### src/rtl/tm1638_pkg.sv
// Shared definitions for the TM1638 serial-display responder.
// Holds the opcode bases of the TM1638 command set, the frame FSM state
// enum, the latched data-command mode, and a command-class decoder.
package tm1638_pkg;

  // Opcode bases as sent by an initiator (first byte of a frame).
  localparam logic [7:0] OP_DATA_WRITE = 8'h40;
  localparam logic [7:0] OP_DATA_READ  = 8'h42;
  localparam logic [7:0] OP_DATA_FIXED = 8'h44;
  localparam logic [7:0] OP_DISP_OFF   = 8'h80;
  localparam logic [7:0] OP_DISP_ON    = 8'h88;
  localparam logic [7:0] OP_ADDR_SET   = 8'hC0;

  // Single-bit field masks, derived from the difference between opcode bases.
  localparam logic [7:0] FIXED_MASK = OP_DATA_FIXED ^ OP_DATA_WRITE;
  localparam logic [7:0] ON_MASK    = OP_DISP_ON ^ OP_DISP_OFF;

  typedef enum logic [2:0] {
    S_IDLE,
    S_CMD,
    S_WRITE_DATA,
    S_READ_DATA,
    S_IGNORE
  } state_t;

  typedef enum logic {
    MODE_WRITE,
    MODE_READ
  } rw_mode_t;

  typedef struct packed {
    rw_mode_t rw;
    logic     fixed;
  } mode_t;

  typedef enum logic [1:0] {
    CLS_NONE,
    CLS_DATA,
    CLS_DISP,
    CLS_ADDR
  } cmd_class_t;

  // Command class lives in bits [7:6] of the first byte of a frame.
  function automatic cmd_class_t cmd_class(input logic [7:0] b);
    case (b[7:6])
      OP_DATA_WRITE[7:6]: return CLS_DATA;
      OP_DISP_OFF[7:6]:   return CLS_DISP;
      OP_ADDR_SET[7:6]:   return CLS_ADDR;
      default:            return CLS_NONE;
    endcase
  endfunction

  // Only the 10 pattern in bits [1:0] selects key read; every other value writes.
  function automatic logic is_read_cmd(input logic [7:0] b);
    return b[1:0] == OP_DATA_READ[1:0];
  endfunction

endpackage

### src/rtl/tm1638_sync_edge_detect.sv
// sync_edge_detect: multi-flop synchronizer for one asynchronous input,
// with single-clk rise and fall pulses taken from the synchronized level.
// Ports:
//   clk, reset  - system clock, asynchronous active-high reset
//   d           - asynchronous input
//   rise, fall  - one-clk pulses on synchronized 0->1 / 1->0 transitions
// The chain resets to IDLE so that no edge is reported out of reset when
// the line sits at its idle level.
module sync_edge_detect #(
  parameter int   STAGES = 2,
  parameter logic IDLE   = 1'b1
) (
  input  logic clk,
  input  logic reset,
  input  logic d,
  output logic rise,
  output logic fall
);

  logic [STAGES-1:0] chain;
  logic              prev;
  logic              level;

  assign level = chain[STAGES-1];

  // NOTE: clocked state uses non-blocking (<=) so every flop samples the
  // pre-edge value and statement order inside the block cannot matter.
  always_ff @(posedge clk or posedge reset) begin
    if (reset) begin
      chain <= {STAGES{IDLE}};
      prev  <= IDLE;
    end else begin
      chain <= (chain << 1) | STAGES'(d);
      prev  <= level;
    end
  end

  assign rise = level & ~prev;
  assign fall = ~level & prev;

endmodule

### src/rtl/tm1638_responder.sv
// tm1638_responder: target side of the TM1638 three-wire (STB/CLK/DIO) bus.
// Ports:
//   clk, reset        - system clock, asynchronous active-high reset
//   sck, cs, dio_i    - serial clock (idle high), chip select (active low), data pin in
//   dio_o, dio_e      - data pin out and its output enable (key-read bytes only)
//   key_in            - key-scan bytes reported on a key read
//   display_ram       - display RAM contents
//   display_on        - display-control on bit
//   brightness        - display-control pulse-width field
//   ram_wr, ram_addr  - one-clk strobe and address per display RAM byte written
// Bits arrive LSB first on sck rising edges; read data is launched on sck
// falling edges so the initiator can sample it on the following rising edge.
module tm1638_responder
  import tm1638_pkg::*;
#(
  parameter int RAM_COUNT   = 16,
  parameter int KEY_COUNT   = 4,
  parameter int SYNC_STAGES = 2
) (
  input  logic                       clk,
  input  logic                       reset,
  input  logic                       sck,
  input  logic                       cs,
  input  logic                       dio_i,
  output logic                       dio_o,
  output logic                       dio_e,
  input  logic [KEY_COUNT-1:0][7:0]  key_in,
  output logic [RAM_COUNT-1:0][7:0]  display_ram,
  output logic                       display_on,
  output logic [2:0]                 brightness,
  output logic                       ram_wr,
  output logic [3:0]                 ram_addr
);

  // A read frame returns the key bytes followed by zero padding up to this count.
  localparam int READ_BYTES = KEY_COUNT + 4;
  localparam int RB_W       = $clog2(READ_BYTES + 1);

  logic                   sck_rise, sck_fall, cs_rise, cs_fall;
  logic [SYNC_STAGES-1:0] dio_sync;
  logic                   dio_s;

  state_t                 state, state_next;
  logic                   active;
  logic [2:0]             bit_cnt;
  logic [6:0]             shift_reg;
  logic [7:0]             byte_val;
  logic                   byte_done;
  cmd_class_t             cls;
  logic                   take_cmd;
  mode_t                  mode;
  logic [3:0]             address;
  logic [KEY_COUNT-1:0][7:0] key_snap;
  logic [RB_W-1:0]        rd_byte;
  logic [2:0]             rd_bit;
  logic [7:0]             rd_data;

  sync_edge_detect #(.STAGES(SYNC_STAGES), .IDLE(1'b1)) u_sck_sync (
    .clk   (clk),
    .reset (reset),
    .d     (sck),
    .rise  (sck_rise),
    .fall  (sck_fall)
  );

  sync_edge_detect #(.STAGES(SYNC_STAGES), .IDLE(1'b1)) u_cs_sync (
    .clk   (clk),
    .reset (reset),
    .d     (cs),
    .rise  (cs_rise),
    .fall  (cs_fall)
  );

  // Data shares the sck synchronizer depth, so a sampled bit lines up with
  // the rising-edge pulse that qualifies it.
  always_ff @(posedge clk or posedge reset) begin
    if (reset) dio_sync <= '0;
    else       dio_sync <= (dio_sync << 1) | SYNC_STAGES'(dio_i);
  end
  assign dio_s = dio_sync[SYNC_STAGES-1];

  // State is S_IDLE whenever cs is high, so it also gates stray sck edges.
  assign active    = (state != S_IDLE);
  assign byte_val  = {dio_s, shift_reg};
  assign byte_done = active && sck_rise && (bit_cnt == 3'd7) && !cs_rise && !cs_fall;
  assign cls       = cmd_class(byte_val);
  assign take_cmd  = byte_done && (state == S_CMD);

  always_ff @(posedge clk or posedge reset) begin
    if (reset) state <= S_IDLE;
    else       state <= state_next;
  end

  // NOTE: state_next takes its default before any branch, so every path
  // assigns it and no latch is inferred.
  always_comb begin
    state_next = state;
    if (cs_rise) begin
      state_next = S_IDLE;
    end else if (cs_fall) begin
      state_next = S_CMD;
    end else if (take_cmd) begin
      case (cls)
        CLS_DATA: state_next = is_read_cmd(byte_val) ? S_READ_DATA : S_IGNORE;
        CLS_ADDR: state_next = S_WRITE_DATA;
        default:  state_next = S_IGNORE;
      endcase
    end
  end

  // NOTE: the key snapshot is always loaded by a read command before it is
  // used, so it is left out of the reset and stays plain storage.
  always_ff @(posedge clk) begin
    if (take_cmd && cls == CLS_DATA && is_read_cmd(byte_val)) key_snap <= key_in;
  end

  // Bytes past the snapshot read as zero.
  always_comb begin
    rd_data = 8'h00;
    for (int i = 0; i < KEY_COUNT; i++) begin
      if (32'(rd_byte) == i) rd_data = key_snap[i];
    end
  end

  always_ff @(posedge clk or posedge reset) begin
    if (reset) begin
      bit_cnt     <= '0;
      shift_reg   <= '0;
      mode        <= '{rw: MODE_WRITE, fixed: 1'b0};
      address     <= '0;
      display_ram <= '0;
      display_on  <= 1'b0;
      brightness  <= '0;
      ram_wr      <= 1'b0;
      ram_addr    <= '0;
      dio_o       <= 1'b0;
      dio_e       <= 1'b0;
      rd_byte     <= '0;
      rd_bit      <= '0;
    end else begin
      ram_wr <= 1'b0;
      if (cs_rise || cs_fall) begin
        // Frame boundary: any partial byte and any read in progress are dropped.
        bit_cnt <= '0;
        dio_e   <= 1'b0;
        rd_byte <= '0;
        rd_bit  <= '0;
      end else begin
        if (active && sck_rise) begin
          bit_cnt   <= bit_cnt + 3'd1;
          shift_reg <= byte_val[7:1];
        end

        if (byte_done) begin
          case (state)
            S_CMD: begin
              case (cls)
                CLS_DATA: begin
                  mode.rw    <= is_read_cmd(byte_val) ? MODE_READ : MODE_WRITE;
                  mode.fixed <= |(byte_val & FIXED_MASK);
                end
                CLS_DISP: begin
                  display_on <= |(byte_val & ON_MASK);
                  brightness <= byte_val[2:0];
                end
                CLS_ADDR: address <= byte_val[3:0];
                default: ;
              endcase
            end
            S_WRITE_DATA: begin
              for (int i = 0; i < RAM_COUNT; i++) begin
                if (32'(address) == i) display_ram[i] <= byte_val;
              end
              ram_wr   <= (32'(address) < RAM_COUNT);
              ram_addr <= address;
              if (!mode.fixed) address <= address + 4'd1;
            end
            default: ;
          endcase
        end

        // Launch on falling edges; once the last byte is out, the next
        // falling edge releases the pin.
        if (state == S_READ_DATA && mode.rw == MODE_READ && sck_fall) begin
          if (32'(rd_byte) < READ_BYTES) begin
            dio_e  <= 1'b1;
            dio_o  <= rd_data[rd_bit];
            rd_bit <= rd_bit + 3'd1;
            if (rd_bit == 3'd7) rd_byte <= rd_byte + RB_W'(1);
          end else begin
            dio_e <= 1'b0;
          end
        end
      end
    end
  end

endmodule

### config.mk
export PLATFORM = ihp-sg13g2
export DESIGN_NAME = tm1638_responder
export DESIGN_NICKNAME = d
export VERILOG_FILES = /design/src/rtl/tm1638_pkg.sv /design/src/rtl/tm1638_sync_edge_detect.sv /design/src/rtl/tm1638_responder.sv
export SDC_FILE = /design/constraint.sdc
export NUM_CORES = 1
export LEC_CHECK = 0
export ABC_AREA = 1
export CORE_MARGIN = 20
export CORE_UTILIZATION = 30
export DETAILED_ROUTE_END_ITERATION = 16
export DONT_BUFFER_PORTS = 1
export SLEW_MARGIN = 15
export SYNTH_ARGS = -nofsm -noshare
export SYNTH_HDL_FRONTEND = slang
export SYNTH_SLANG_ARGS = --single-unit
### constraint.sdc
create_clock -name clk -period 4.38 [get_ports clk]
set_input_delay 0.219 -clock clk [delete_from_list [all_inputs] [get_ports clk]]
set_output_delay 0.219 -clock clk [all_outputs]
set_load 0.02 [all_outputs]
==> results of run 1 <==
-- metal layers --
layer   up-vias  GRT usage  share of wire
Metal1     3355          -              -
Metal3      124      0.102           0.47
Metal4        2          0          0.025
Metal5        -          0       0.000028
Metal2     3002      0.146           0.50
-- Yosys cell counts (all sizes together) --
cell type    n
buf         57
nand3      117
inv         44
mux2        32
nand2      243
nand4        4
nor4         1
tiehi        1
nor2b        8
nand3b       1
xnor2        3
a221oi       1
nor3        43
nand2b       5
o21ai       44
nor2       106
a21oi       12
dfrbpq     205
-- through the flow --
step | std cells | area [sq um] | worst slack [ps]
detailed placement | 996 | 16600 | 2010
finish | 1033 | 18100 | 1970
global placement | 996 | 16600 | 2110
floorplan | 958 | 16500 | 1010
CTS | 1033 | 18100 | 2020
global route | 1033 | 18100 | 1760
-- layout make-up --
type | count | area share
tie | 32 | 0.0129
inverter | 44 | 0.0133
clock buffer | 34 | 0.0781
timing repair buffer | 98 | 0.0409
sequential | 205 | 0.556
multi-input combinational | 620 | 0.299
-- repair_timing --
item | 4_1_cts | 5_1_grt
endpoints found under the hold margin | 3 | 0
endpoints found under the setup margin | 0 | 0
hold buffers | 3 | 0
-- power by group through the flow --
stage | Clock, uW | Sequential, uW | Combinational (uW)
2_1_floorplan | 0 | 2600 | 91.6
3_3_place_gp | 0 | 2610 | 145
3_5_place_dp | 0 | 2610 | 145
4_1_cts | 1580 | 2590 | 147
5_1_grt | 1650 | 2590 | 163
6_report | 1570 | 2590 | 145
-- worst max-delay path: cells and delay by family, from the launching register on --
family | cells | cell delay, ps
buf+inv | 6 | 1010
flops | 1 | 210
simple gates | 8 | 1060
-- worst max-delay path by stage --
stage                            endpoint  slack, ps
final                     display_ram[77]       1970
after global placement    display_ram[83]       2110
after CTS                 display_ram[85]       2020
after detailed placement  display_ram[85]       2010
after floorplan                address[0]       1010
after global routing      display_ram[85]       1760
-- cells by family after synthesis --
logic type | Yosys count
other | 1
XOR/XNOR | 3
flip-flops | 205
AND/OR/NAND/NOR | 528
buffers and inverters | 101
AO/OA/AOI/OAI | 57
multiplexers | 32
==> summary.md, run 1 <==
| Metric | Value |
|---|---|
| Drt pass-1 iters | `4` |
| CP most frequent cell | `buf_1` |
| Reg2reg start | `state[1]` |
| Area leader, netlist | `dfrbpq_1` |
| CTS tree | `built` |
| Placer Congestion | `~0.51` |
| Sequential share of the synthesized area | `0.618` |
| Clk root buf | `buf_8` |
| Commonest non-fill, non-tap cell in the layout | `nand2_1` |
| Simple-Gate Fraction of Synth Area | `0.262` |
| Area Overhead vs Synth | `11.3%` |
| Violation count after the first detailed-routing iteration | `~260` |
| Hold Startpoint | `key_in[11]` |
| CP max FO | `8` |
| Setup TNS Final | `0 ps` |
| Largest net degree at the start of global routing | `9` |
| PostCTS Resize Cnt | `0` |
| Clock Power Share | `0.365` |
| Worst Hold Depth | `1` |
| Count of final hold-check violations | `0` |
| FILL cells | `around 3300` |
| Ys Warns | `1` |
| Sequential Area | `0.0100 sq mm` |
| WHS | `between 50 and 60 ps` |
| Cts bufs inserted | `31` |
| Worst-path clk slew | `about 30 ps` |
| Largest family of logic cells by synthesized area | `simple AND/OR/NAND/NOR gates` |
| Total Routing Usage GR | `0.0611` |
| Synth Area per Inst | `17.5 sq um` |
| Max_slew headroom | `0.789` |
| Reg2Reg Depth | `14` |
| # DRC | `0` |
| Largest cells by area after synthesis | `dfrbpq_1 62%, nand2_1 10%, nand3_1 6.5%, nor2_1 4.5%, mux2_1 3.6%` |
| Most frequent cells in the layout | `227 x nand2_1, 205 x dfrbpq_1, 117 x nand3_1` |
| H-Tree Depth | `2` |
| Int Pwr | `about 3600 uW` |
| Initial antenna violation count | `0` |
| Final min period | `about 2400 ps` |
| Sink Count | `205` |
| Final #Nets | `between 1000 and 1500` |
| Static leakage | `around 2.3 uW` |
| Crit path max-delay cell type | `nor3_1` |
| Status | `finished, final reports clean` |
| Core region area | `0.0527 sq mm` |
| RSZ-0062 raised after global routing | `no` |
| Die Y | `273 microns` |
| Post-CTS setup buffer count | `0` |
| Arrival @ worst endpoint | `approximately 2600 ps` |
| Maxcap violations | `0` |
| XOR/XNOR share of the synthesized area | `0.00268` |
| Std-Cell Rows | `60` |
| Max-fanout violation count | `0` |
| Initial core utilization | `0.308` |
| Clock latency on the worst-skew pair | `approximately 300 ps` |
| Critical-path cell list | `nor3_1 -> nor3_1 -> nand2_2 -> nor2_2 -> nand2_2 -> buf_1 -> nor3_1 -> buf_1 -> buf_1 -> buf_1 -> buf_1 -> buf_1 -> nand3_1 -> nand2_1` |
| Crit. End Element | `flip-flop` |
| Sequential Power Share | `0.602` |
| Count of pins over their slew limit | `0` |
| Cells after Synth | `just over 900` |
| N_diodes | `0` |
| Vias in the first global route | `6604` |
| Reg2Reg Capture Point | `display_ram[77]` |
| Power Dens Cells | `about 240 mW/mm^2` |
| Number of synthesized register bits | `a little over 200` |
| Max VDD drop | `3.01 mV` |
| HP Class | `in2reg` |
| Yosys cell types | `25` |
| Top-level port count | `around 180` |
| Largest register FFs | `128` |
| Metal3 WL | `about 17000 microns` |
| First-pass GRT wire length | `51400 microns` |
| Metal2 wire length | `between 15000 and 20000 microns` |
| Final core occ | `0.343` |
| Fmax | `roughly 0.42 GHz` |
| Post-synthesis mux area share | `0.0358` |
| Via count | `about 6500` |
| WL/cell | `around 34 microns` |
| Share of post-route cells with drive strength above 1 | `0.0561` |
| Sw Ratio | `0.159` |
| Worst Setup SP | `state[1]` |
| Total power draw | `between 4000 and 5000 uW` |
| Hold EP | `key_snap[11]` |
| Tap Cells | `0` |
| Overflow after GRT | `0` |
| Port-buffer cells | `0` |
| Worst path required time | `4560 ps` |
| Crit start category | `flip-flop` |
| HPWL after DPL | `~28000 microns` |
| Final ANT Viol Nets | `0` |
| Complex-gate fraction of the synthesized area | `0.0322` |
| NetSw | `~700 uW` |
| Total wire length | `35400 microns` |
| Metal4 wire len | `893 microns` |
| CTS Buffer Depth | `3` |
| Combinational share of power | `0.034` |
| WS Path Type | `reg2reg` |
| Final setup viols | `0` |
| R2R setup slack | `just under 2000 ps` |
| Max incr delay on CP | `~300 ps` |
| Area of the mapped netlist | `0.0162 sq mm` |
| Area share of the largest cell type after synthesis | `0.618` |
| Die width | `around 270 microns` |
| Worst Clk Skew | `~10 ps` |
| Worst-Margin Slew | `529 ps` |
| Tcrit/Tclk final | `0.550` |
| Vias/cell | `~6.3` |
| DIE AREA | `between 0.07 and 0.08 sq mm` |
| Multi-input gate area | `0.00541 sq mm` |
(Power assumes the default switching activity.)
==> run 2: changes to the inputs <==
--- a/config.mk
+++ b/config.mk
@@ -5,7 +5,7 @@
 export SDC_FILE = /design/constraint.sdc
 export NUM_CORES = 1
 export LEC_CHECK = 0
-export ABC_AREA = 1
+export ABC_AREA = 0
 export CORE_MARGIN = 20
 export CORE_UTILIZATION = 30
 export DETAILED_ROUTE_END_ITERATION = 16
==> constraint.sdc (replaced) <==
create_clock -name clk -period 2.4 [get_ports clk]
set_input_delay 0.12 -clock clk [delete_from_list [all_inputs] [get_ports clk]]
set_output_delay 0.12 -clock clk [all_outputs]
set_load 0.02 [all_outputs]
==> run 2 against run 1 <==
Net effect: hold slack got worse by 31 ps; flip-flop and latch count did not move; first-iteration DRC count fell by 31%; count of clock-buffer cells in the layout did not move; clock skew fell by 4.1 ps; power rose by 83%.
==> summary.md, run 2 <==
| Metric | Value |
|---|---|
| Largest cells by area after synthesis | `dfrbpq_1 65%, mux2_1 22%, mux4_1 1.5%, buf_1 1.3%, nand3_1 1.1%` |
| Clk root buf | `buf_8` |
| HPWL after DPL | `22900 microns (-17%)` |
| FILL cells | `3005 (-9.5%)` |
| Largest net degree at the start of global routing | `9 (unchanged)` |
| Die width | `267 microns (-2.2%)` |
| Sequential Power Share | `0.600 (-0.002)` |
| Placer Congestion | `0.551 (+7.9%)` |
| Most common library cells after synthesis | `205 x dfrbpq_1, 183 x mux2_1, 28 x buf_1` |
| CTS tree | `built` |
| Area share of the largest cell type after synthesis | `0.651 (+0.0330)` |
| CP max FO | `8 (unchanged)` |
| Arrival @ worst endpoint | `1990 ps (-600 ps)` |
| WS Path Type | `reg2reg` |
| Crit. End Element | `flip-flop` |
| Post-synth top flop | `dfrbpq_1` |
| Crit start category | `flip-flop` |
| Worst-path clk slew | `30 ps (about the same)` |
| Clock Power Share | `0.363 (-0.002)` |
| H-Tree Depth | `2 (unchanged)` |
| Worst Clk Skew | `5.63 ps (-4.15 ps)` |
| Final min period | `1820 ps (-590 ps)` |
| Combinational share of power | `0.037 (+0.003)` |
| Area leader, netlist | `dfrbpq_1` |
| Initial antenna violation count | `0 (unchanged)` |
| RSZ-0062 raised after global routing | `no` |
| Die Y | `267 microns (-2.2%)` |
| Max-fanout violation count | `0 (unchanged)` |
| Via count | `4599 (-29%)` |
| Worst-Margin Slew | `667 ps (+138 ps)` |
| Vias/cell | `6.47 (+3.1%)` |
| Post-CTS setup buffer count | `0 (unchanged)` |
| Final Instance Count excl. Fillers | `711 (-31%)` |
| Power Dens Cells | `445 mW/mm^2 (+87%)` |
| Most frequent cells in the layout | `205 x dfrbpq_1, 183 x mux2_1, 76 x buf_1` |
| Sequential Area | `0.0100 sq mm (unchanged)` |
| Int Pwr | `6630 uW (+84%)` |
| Final setup viols | `0 (unchanged)` |
| First-pass GRT wire length | `43800 microns (-15%)` |
| Cts bufs inserted | `31 (unchanged)` |
| Total Routing Usage GR | `0.0547 (-0.00635)` |
| # placed instances | `642 (-36%)` |
| CTS Buffer Depth | `3 (unchanged)` |
| N_diodes | `0 (unchanged)` |
| Yosys cell types | `33 (+32%)` |
| Ys Warns | `1 (unchanged)` |
| DIE AREA | `0.0711 sq mm (-4.3%)` |
| Multi-input gate area | `0.00480 sq mm (-11%)` |
| Std-Cell Rows | `59 (-1.7%)` |
| Final ANT Viol Nets | `0 (unchanged)` |
| Tcrit/Tclk final | `0.758 (+0.208)` |
| Largest register FFs | `128 (unchanged)` |
| Violation count after the first detailed-routing iteration | `178 (-31%)` |
| Area Overhead vs Synth | `14.7%` |
| Vias in the first global route | `5186 (-21%)` |
| Core region area | `0.0504 sq mm (-4.3%)` |
| Status | `finished, final reports clean` |
| Max VDD drop | `6.05 mV (+100%)` |
| Initial core utilization | `0.306 (-0.00246)` |
| Total wire length | `29900 microns (-15%)` |
| HP Class | `in2async` |
| Share of post-route cells with drive strength above 1 | `0.0563 (+0.000112)` |
| Clock latency on the worst-skew pair | `300 ps (about the same)` |
| Commonest non-fill, non-tap cell in the layout | `dfrbpq_1` |
| Tap Cells | `0 (unchanged)` |
| WL/cell | `42.1 microns (+23%)` |
| Sink Count | `205 (unchanged)` |
| Most common cell in the netlist | `dfrbpq_1` |
| Top-level port count | `176 (unchanged)` |
| Max_slew headroom | `0.734 (-0.0549)` |
| Fmax | `0.550 GHz (+32%)` |
| Worst path required time | `2570 ps (-1990 ps)` |
| Cells after Synth | `587 (-37%)` |
| Total power draw | `7860 uW (+83%)` |
| Count of pins over their slew limit | `0 (unchanged)` |
| Port-buffer cells | `0 (unchanged)` |
| Sequential share of the synthesized area | `0.651 (+0.0330)` |
| Static leakage | `2.18 uW (-3.5%)` |
| Area of the mapped netlist | `0.0154 sq mm (-5.1%)` |
| Maxcap violations | `0 (unchanged)` |
| Sw Ratio | `0.157 (-0.00258)` |
| Final #Nets | `747 (-30%)` |
| Number of synthesized register bits | `205 (unchanged)` |
| Overflow after GRT | `0 (unchanged)` |
| Count of final hold-check violations | `0 (unchanged)` |
| Setup TNS Final | `0 ps (unchanged)` |
| # DRC | `0 (unchanged)` |
| NetSw | `1230 uW (+80%)` |
| Drt pass-1 iters | `4 (unchanged)` |
| Synth Area per Inst | `26.3 sq um (+50%)` |
==> run 2: worst max-delay path: stages, from the launching register on <==
cell and delay (ps):
dfrbpq_1 210, xor2_1 200, or4_1 280, or4_1 290
nor2b_2 250, buf_1 270, mux2_1 210
==> run 2: layer usage <==
layer   track usage  vias to the layer above  routed length, microns
Metal3       0.0903                       25                   13700
Metal2        0.133                     2137                   16000
Metal5            0                        -                       0
Metal4            0                        0                     225
Metal1            -                     2437                       -
==> run 2: path summary, 6_finish.rpt <==
kind | startpoint | to | slack, ps | cells past startpoint
setup / recovery | u_cs_sync.chain[1] | key_snap[8] | 580 | 6
setup reg to reg | u_cs_sync.chain[1] | key_snap[8] | 580 | 6
hold reg to reg | dio_sync[0] | dio_sync[1] | 190 | 0
min in group clk | dio_sync[0] | dio_sync[1] | 190 | 0
hold / removal | reset | display_ram[53] | 20 | 1
max in group asynchronous | reset | display_ram[12] | 1590 | 4
==> run 2: through the flow <==
stage | hold WS [ps] | area, sq um | setup slack [ps] | utilization
global route | 19.1 | 17700 | 420 | 0.351
finish | 21.1 | 17700 | 580 | 0.351
floorplan | 152 | 15600 | 576 | -
detailed placement | 154 | 15700 | 550 | 0.311
global placement | 154 | 15700 | 601 | 0.311
CTS | 18.9 | 17700 | 546 | 0.351
==> run 2: cells by family after synthesis <==
kind of cell,after synthesis,share of synthesized area
compound gates,22,0.0138
xor+xnor,10,0.00942
flops,205,0.651
other cells,1,0.000471
mux,189,0.230
buf+inv,65,0.0368
simple gates,95,0.0579
==> run 2: repair_timing <==
item / in CTS / in global routing
hold buffers: 35 / 0
hold endpoints to repair: 35 / 0
resized for setup: 0 / 0
setup endpoints to repair: 0 / 0
==> run 2: final cells by class <==
type | instances | area share
multi-input combinational | 316 | 0.271
tie | 32 | 0.0131
timing repair buffer | 111 | 0.0635
inverter | 13 | 0.00410
sequential | 205 | 0.568
clock buffer | 34 | 0.0798
==> run 2: power groups by stage <==
stage / Clock (uW) / Combinational [uW] / Sequential, uW
after floorplan: 0 / 165 / 4730
after global placement: 0 / 262 / 4760
after detailed placement: 0 / 262 / 4760
after CTS: 2880 / 299 / 4720
after global routing: 3010 / 333 / 4730
final: 2850 / 290 / 4720
==> run 3: changes to the inputs <==
==> constraint.sdc (replaced) <==
create_clock -name clk -period 1.9 [get_ports clk]
set_input_delay 0.095 -clock clk [delete_from_list [all_inputs] [get_ports clk]]
set_output_delay 0.095 -clock clk [all_outputs]
set_load 0.02 [all_outputs]
==> run 3 against run 2 <==
Net effect: critical path depth is 1 higher; cell count up 1.3%; non-clock buffer count is 9 higher; count of clock-buffer cells in the layout is the same; hold slack improved by 160 ps; via count increased by 0.59%; sequential share of layout area shrank 0.24 points; sequential power up 26%; design area is 0.42% higher; wire length grew 0.74%; critical path type unchanged; critical endpoint is now key_snap[24]; largest cell class unchanged.
==> summary.md, run 3 (synthesis results as in run 2) <==
| Metric | Value |
|---|---|
| Status | `finished, final reports clean` |
| Final core occ | `0.352 (+0.00148)` |
| Area Overhead vs Synth | `15.2%` |
| H-Tree Depth | `2 (unchanged)` |
| Initial core utilization | `0.306 (unchanged)` |
| HP Class | `in2async` |
| Sequential Area | `0.0100 sq mm (unchanged)` |
| Overflow after GRT | `0 (unchanged)` |
| Std-Cell Rows | `59 (unchanged)` |
| Tcrit/Tclk final | `0.865 (+0.106)` |
| Max-fanout violation count | `0 (unchanged)` |
| Max VDD drop | `5.19 mV (-14%)` |
| RSZ-0062 raised after global routing | `no` |
| CTS Buffer Depth | `3 (unchanged)` |
| # DRC | `0 (unchanged)` |
| Die width | `267 microns (unchanged)` |
| Via count | `4626 (+0.59%)` |
| CTS tree | `built` |
| CP max FO | `8 (unchanged)` |
| Max_slew headroom | `0.875 (+0.141)` |
| Final ANT Viol Nets | `0 (unchanged)` |
| Crit start category | `flip-flop` |
| Clk root buf | `buf_8` |
| HPWL after DPL | `22700 microns (-1.0%)` |
| Count of final hold-check violations | `0 (unchanged)` |
| Total wire length | `30200 microns (+0.74%)` |
| Total Routing Usage GR | `0.0544 (-0.000372)` |
| Sink Count | `205 (unchanged)` |
| Arrival @ worst endpoint | `1810 ps (-180 ps)` |
| WL/cell | `41.9 microns (-0.52%)` |
| FILL cells | `2996 (-0.30%)` |
| Port-buffer cells | `0 (unchanged)` |
| First-pass GRT wire length | `43400 microns (-0.84%)` |
| Final setup viols | `0 (unchanged)` |
| Core region area | `0.0504 sq mm (unchanged)` |
| Clock latency on the worst-skew pair | `300 ps (about the same)` |
| Largest register FFs | `128 (unchanged)` |
| Worst-path clk slew | `30 ps (about the same)` |
| Cts bufs inserted | `31 (unchanged)` |
| WS Path Type | `reg2reg` |
| Commonest non-fill, non-tap cell in the layout | `dfrbpq_1` |
| Count of pins over their slew limit | `0 (unchanged)` |
| Power Dens Cells | `559 mW/mm^2 (+26%)` |
| Placer Congestion | `0.554 (+0.54%)` |
| Vias in the first global route | `5081 (-2.0%)` |
| Vias/cell | `6.43 (-0.67%)` |
| Most frequent cells in the layout | `205 x dfrbpq_1, 183 x mux2_1, 80 x buf_1` |
| Worst-Margin Slew | `313 ps (-353 ps)` |
| Violation count after the first detailed-routing iteration | `227 (+28%)` |
| Final #Nets | `756 (+1.2%)` |
| Multi-input gate area | `0.00480 sq mm (unchanged)` |
| Fmax | `0.609 GHz (+11%)` |
| Initial antenna violation count | `0 (unchanged)` |
| Largest net degree at the start of global routing | `9 (unchanged)` |
| Final min period | `1640 ps (-177 ps)` |
| N_diodes | `0 (unchanged)` |
| Setup Slack @ Placement | `119 ps (-431 ps)` |
| Crit. End Element | `flip-flop` |
| PnR worst setup slack | `257 ps (-323 ps)` |
| Die Y | `267 microns (unchanged)` |
| DIE AREA | `0.0711 sq mm (unchanged)` |
| Tap Cells | `0 (unchanged)` |
| Static leakage | `2.18 uW (-0.17%)` |
| Worst Clk Skew | `8.63 ps (+3.00 ps)` |
| Maxcap violations | `0 (unchanged)` |
| Worst path required time | `2070 ps (-500 ps)` |
| Drt pass-1 iters | `4 (unchanged)` |
| Share of post-route cells with drive strength above 1 | `0.0625 (+0.00624)` |
| Top-level port count | `176 (unchanged)` |
| Setup TNS Final | `0 ps (unchanged)` |
run 3: cell count changes in the layout (fill, tap and decap cells not counted), sizes merged:
cell | before | now
buf | 110 | 119
run 3: final cells by class:
cell class,count,share of cell area
Sequential cell,205,0.566
Clock buffer,34,0.0795
Timing Repair Buffer,120,0.0674
Multi-Input combinational cell,316,0.270
Tie cell,32,0.0131
Inverter,13,0.00409
run 3: timing repair:
| item | 4_1_cts | 5_1_grt |
|---|---|---|
| setup endpoints to repair | 0 | 8 |
| endpoints found under the hold margin | 35 | 0 |
| hold buffers | 35 | 0 |
| setup buffers | 0 | 3 |
| resized for setup | 0 | 0 |
run 3: worst paths after layout:
kind / slack, ps / from / cells after the start / endpoint
min reg2reg: 190 / dio_sync[0] / 0 / dio_sync[1]
max in group asynchronous: 1200 / reset / 4 / display_ram[3]
max: 260 / state[1] / 7 / key_snap[24]
max reg2reg: 260 / state[1] / 7 / key_snap[24]
min in group clk: 190 / dio_sync[0] / 0 / dio_sync[1]
min: 180 / reset / 2 / shift_reg[5]
run 3: metal layers:
metal	routed length (microns)	GRT usage	vias up
Metal1	-	-	2442
Metal2	16600	0.134	2168
Metal3	13500	0.0883	16
Metal4	54	0	0
Metal5	0	0	-
run 3: power by group:
group,total [uW],internal (uW),switching [uW]
combinational,353,112,241
clock,3600,2360,1240
sequential,5970,5910,64.7
run 3: worst max-delay path, stage by stage, from the launching register on:
cell      delay, ps
dfrbpq_1        220
nor3_1           90
or4_1           260
or4_1           280
nor2b_2         110
buf_2           110
buf_1           220
mux2_1          220
run 3: stage by stage:
| stage | hold slack (ps) | total power [uW] | instances | cell area [sq um] |
|---|---|---|---|---|
| final | 178 | 9920 | 720 | 17800 |
| after global routing | 179 | 10200 | 720 | 17800 |
| after CTS | 179 | 10000 | 717 | 17700 |
| after detailed placement | 128 | 6350 | 648 | 15700 |
| after global placement | 128 | 6340 | 647 | 15700 |
| after floorplan | 127 | 6180 | 618 | 15600 |
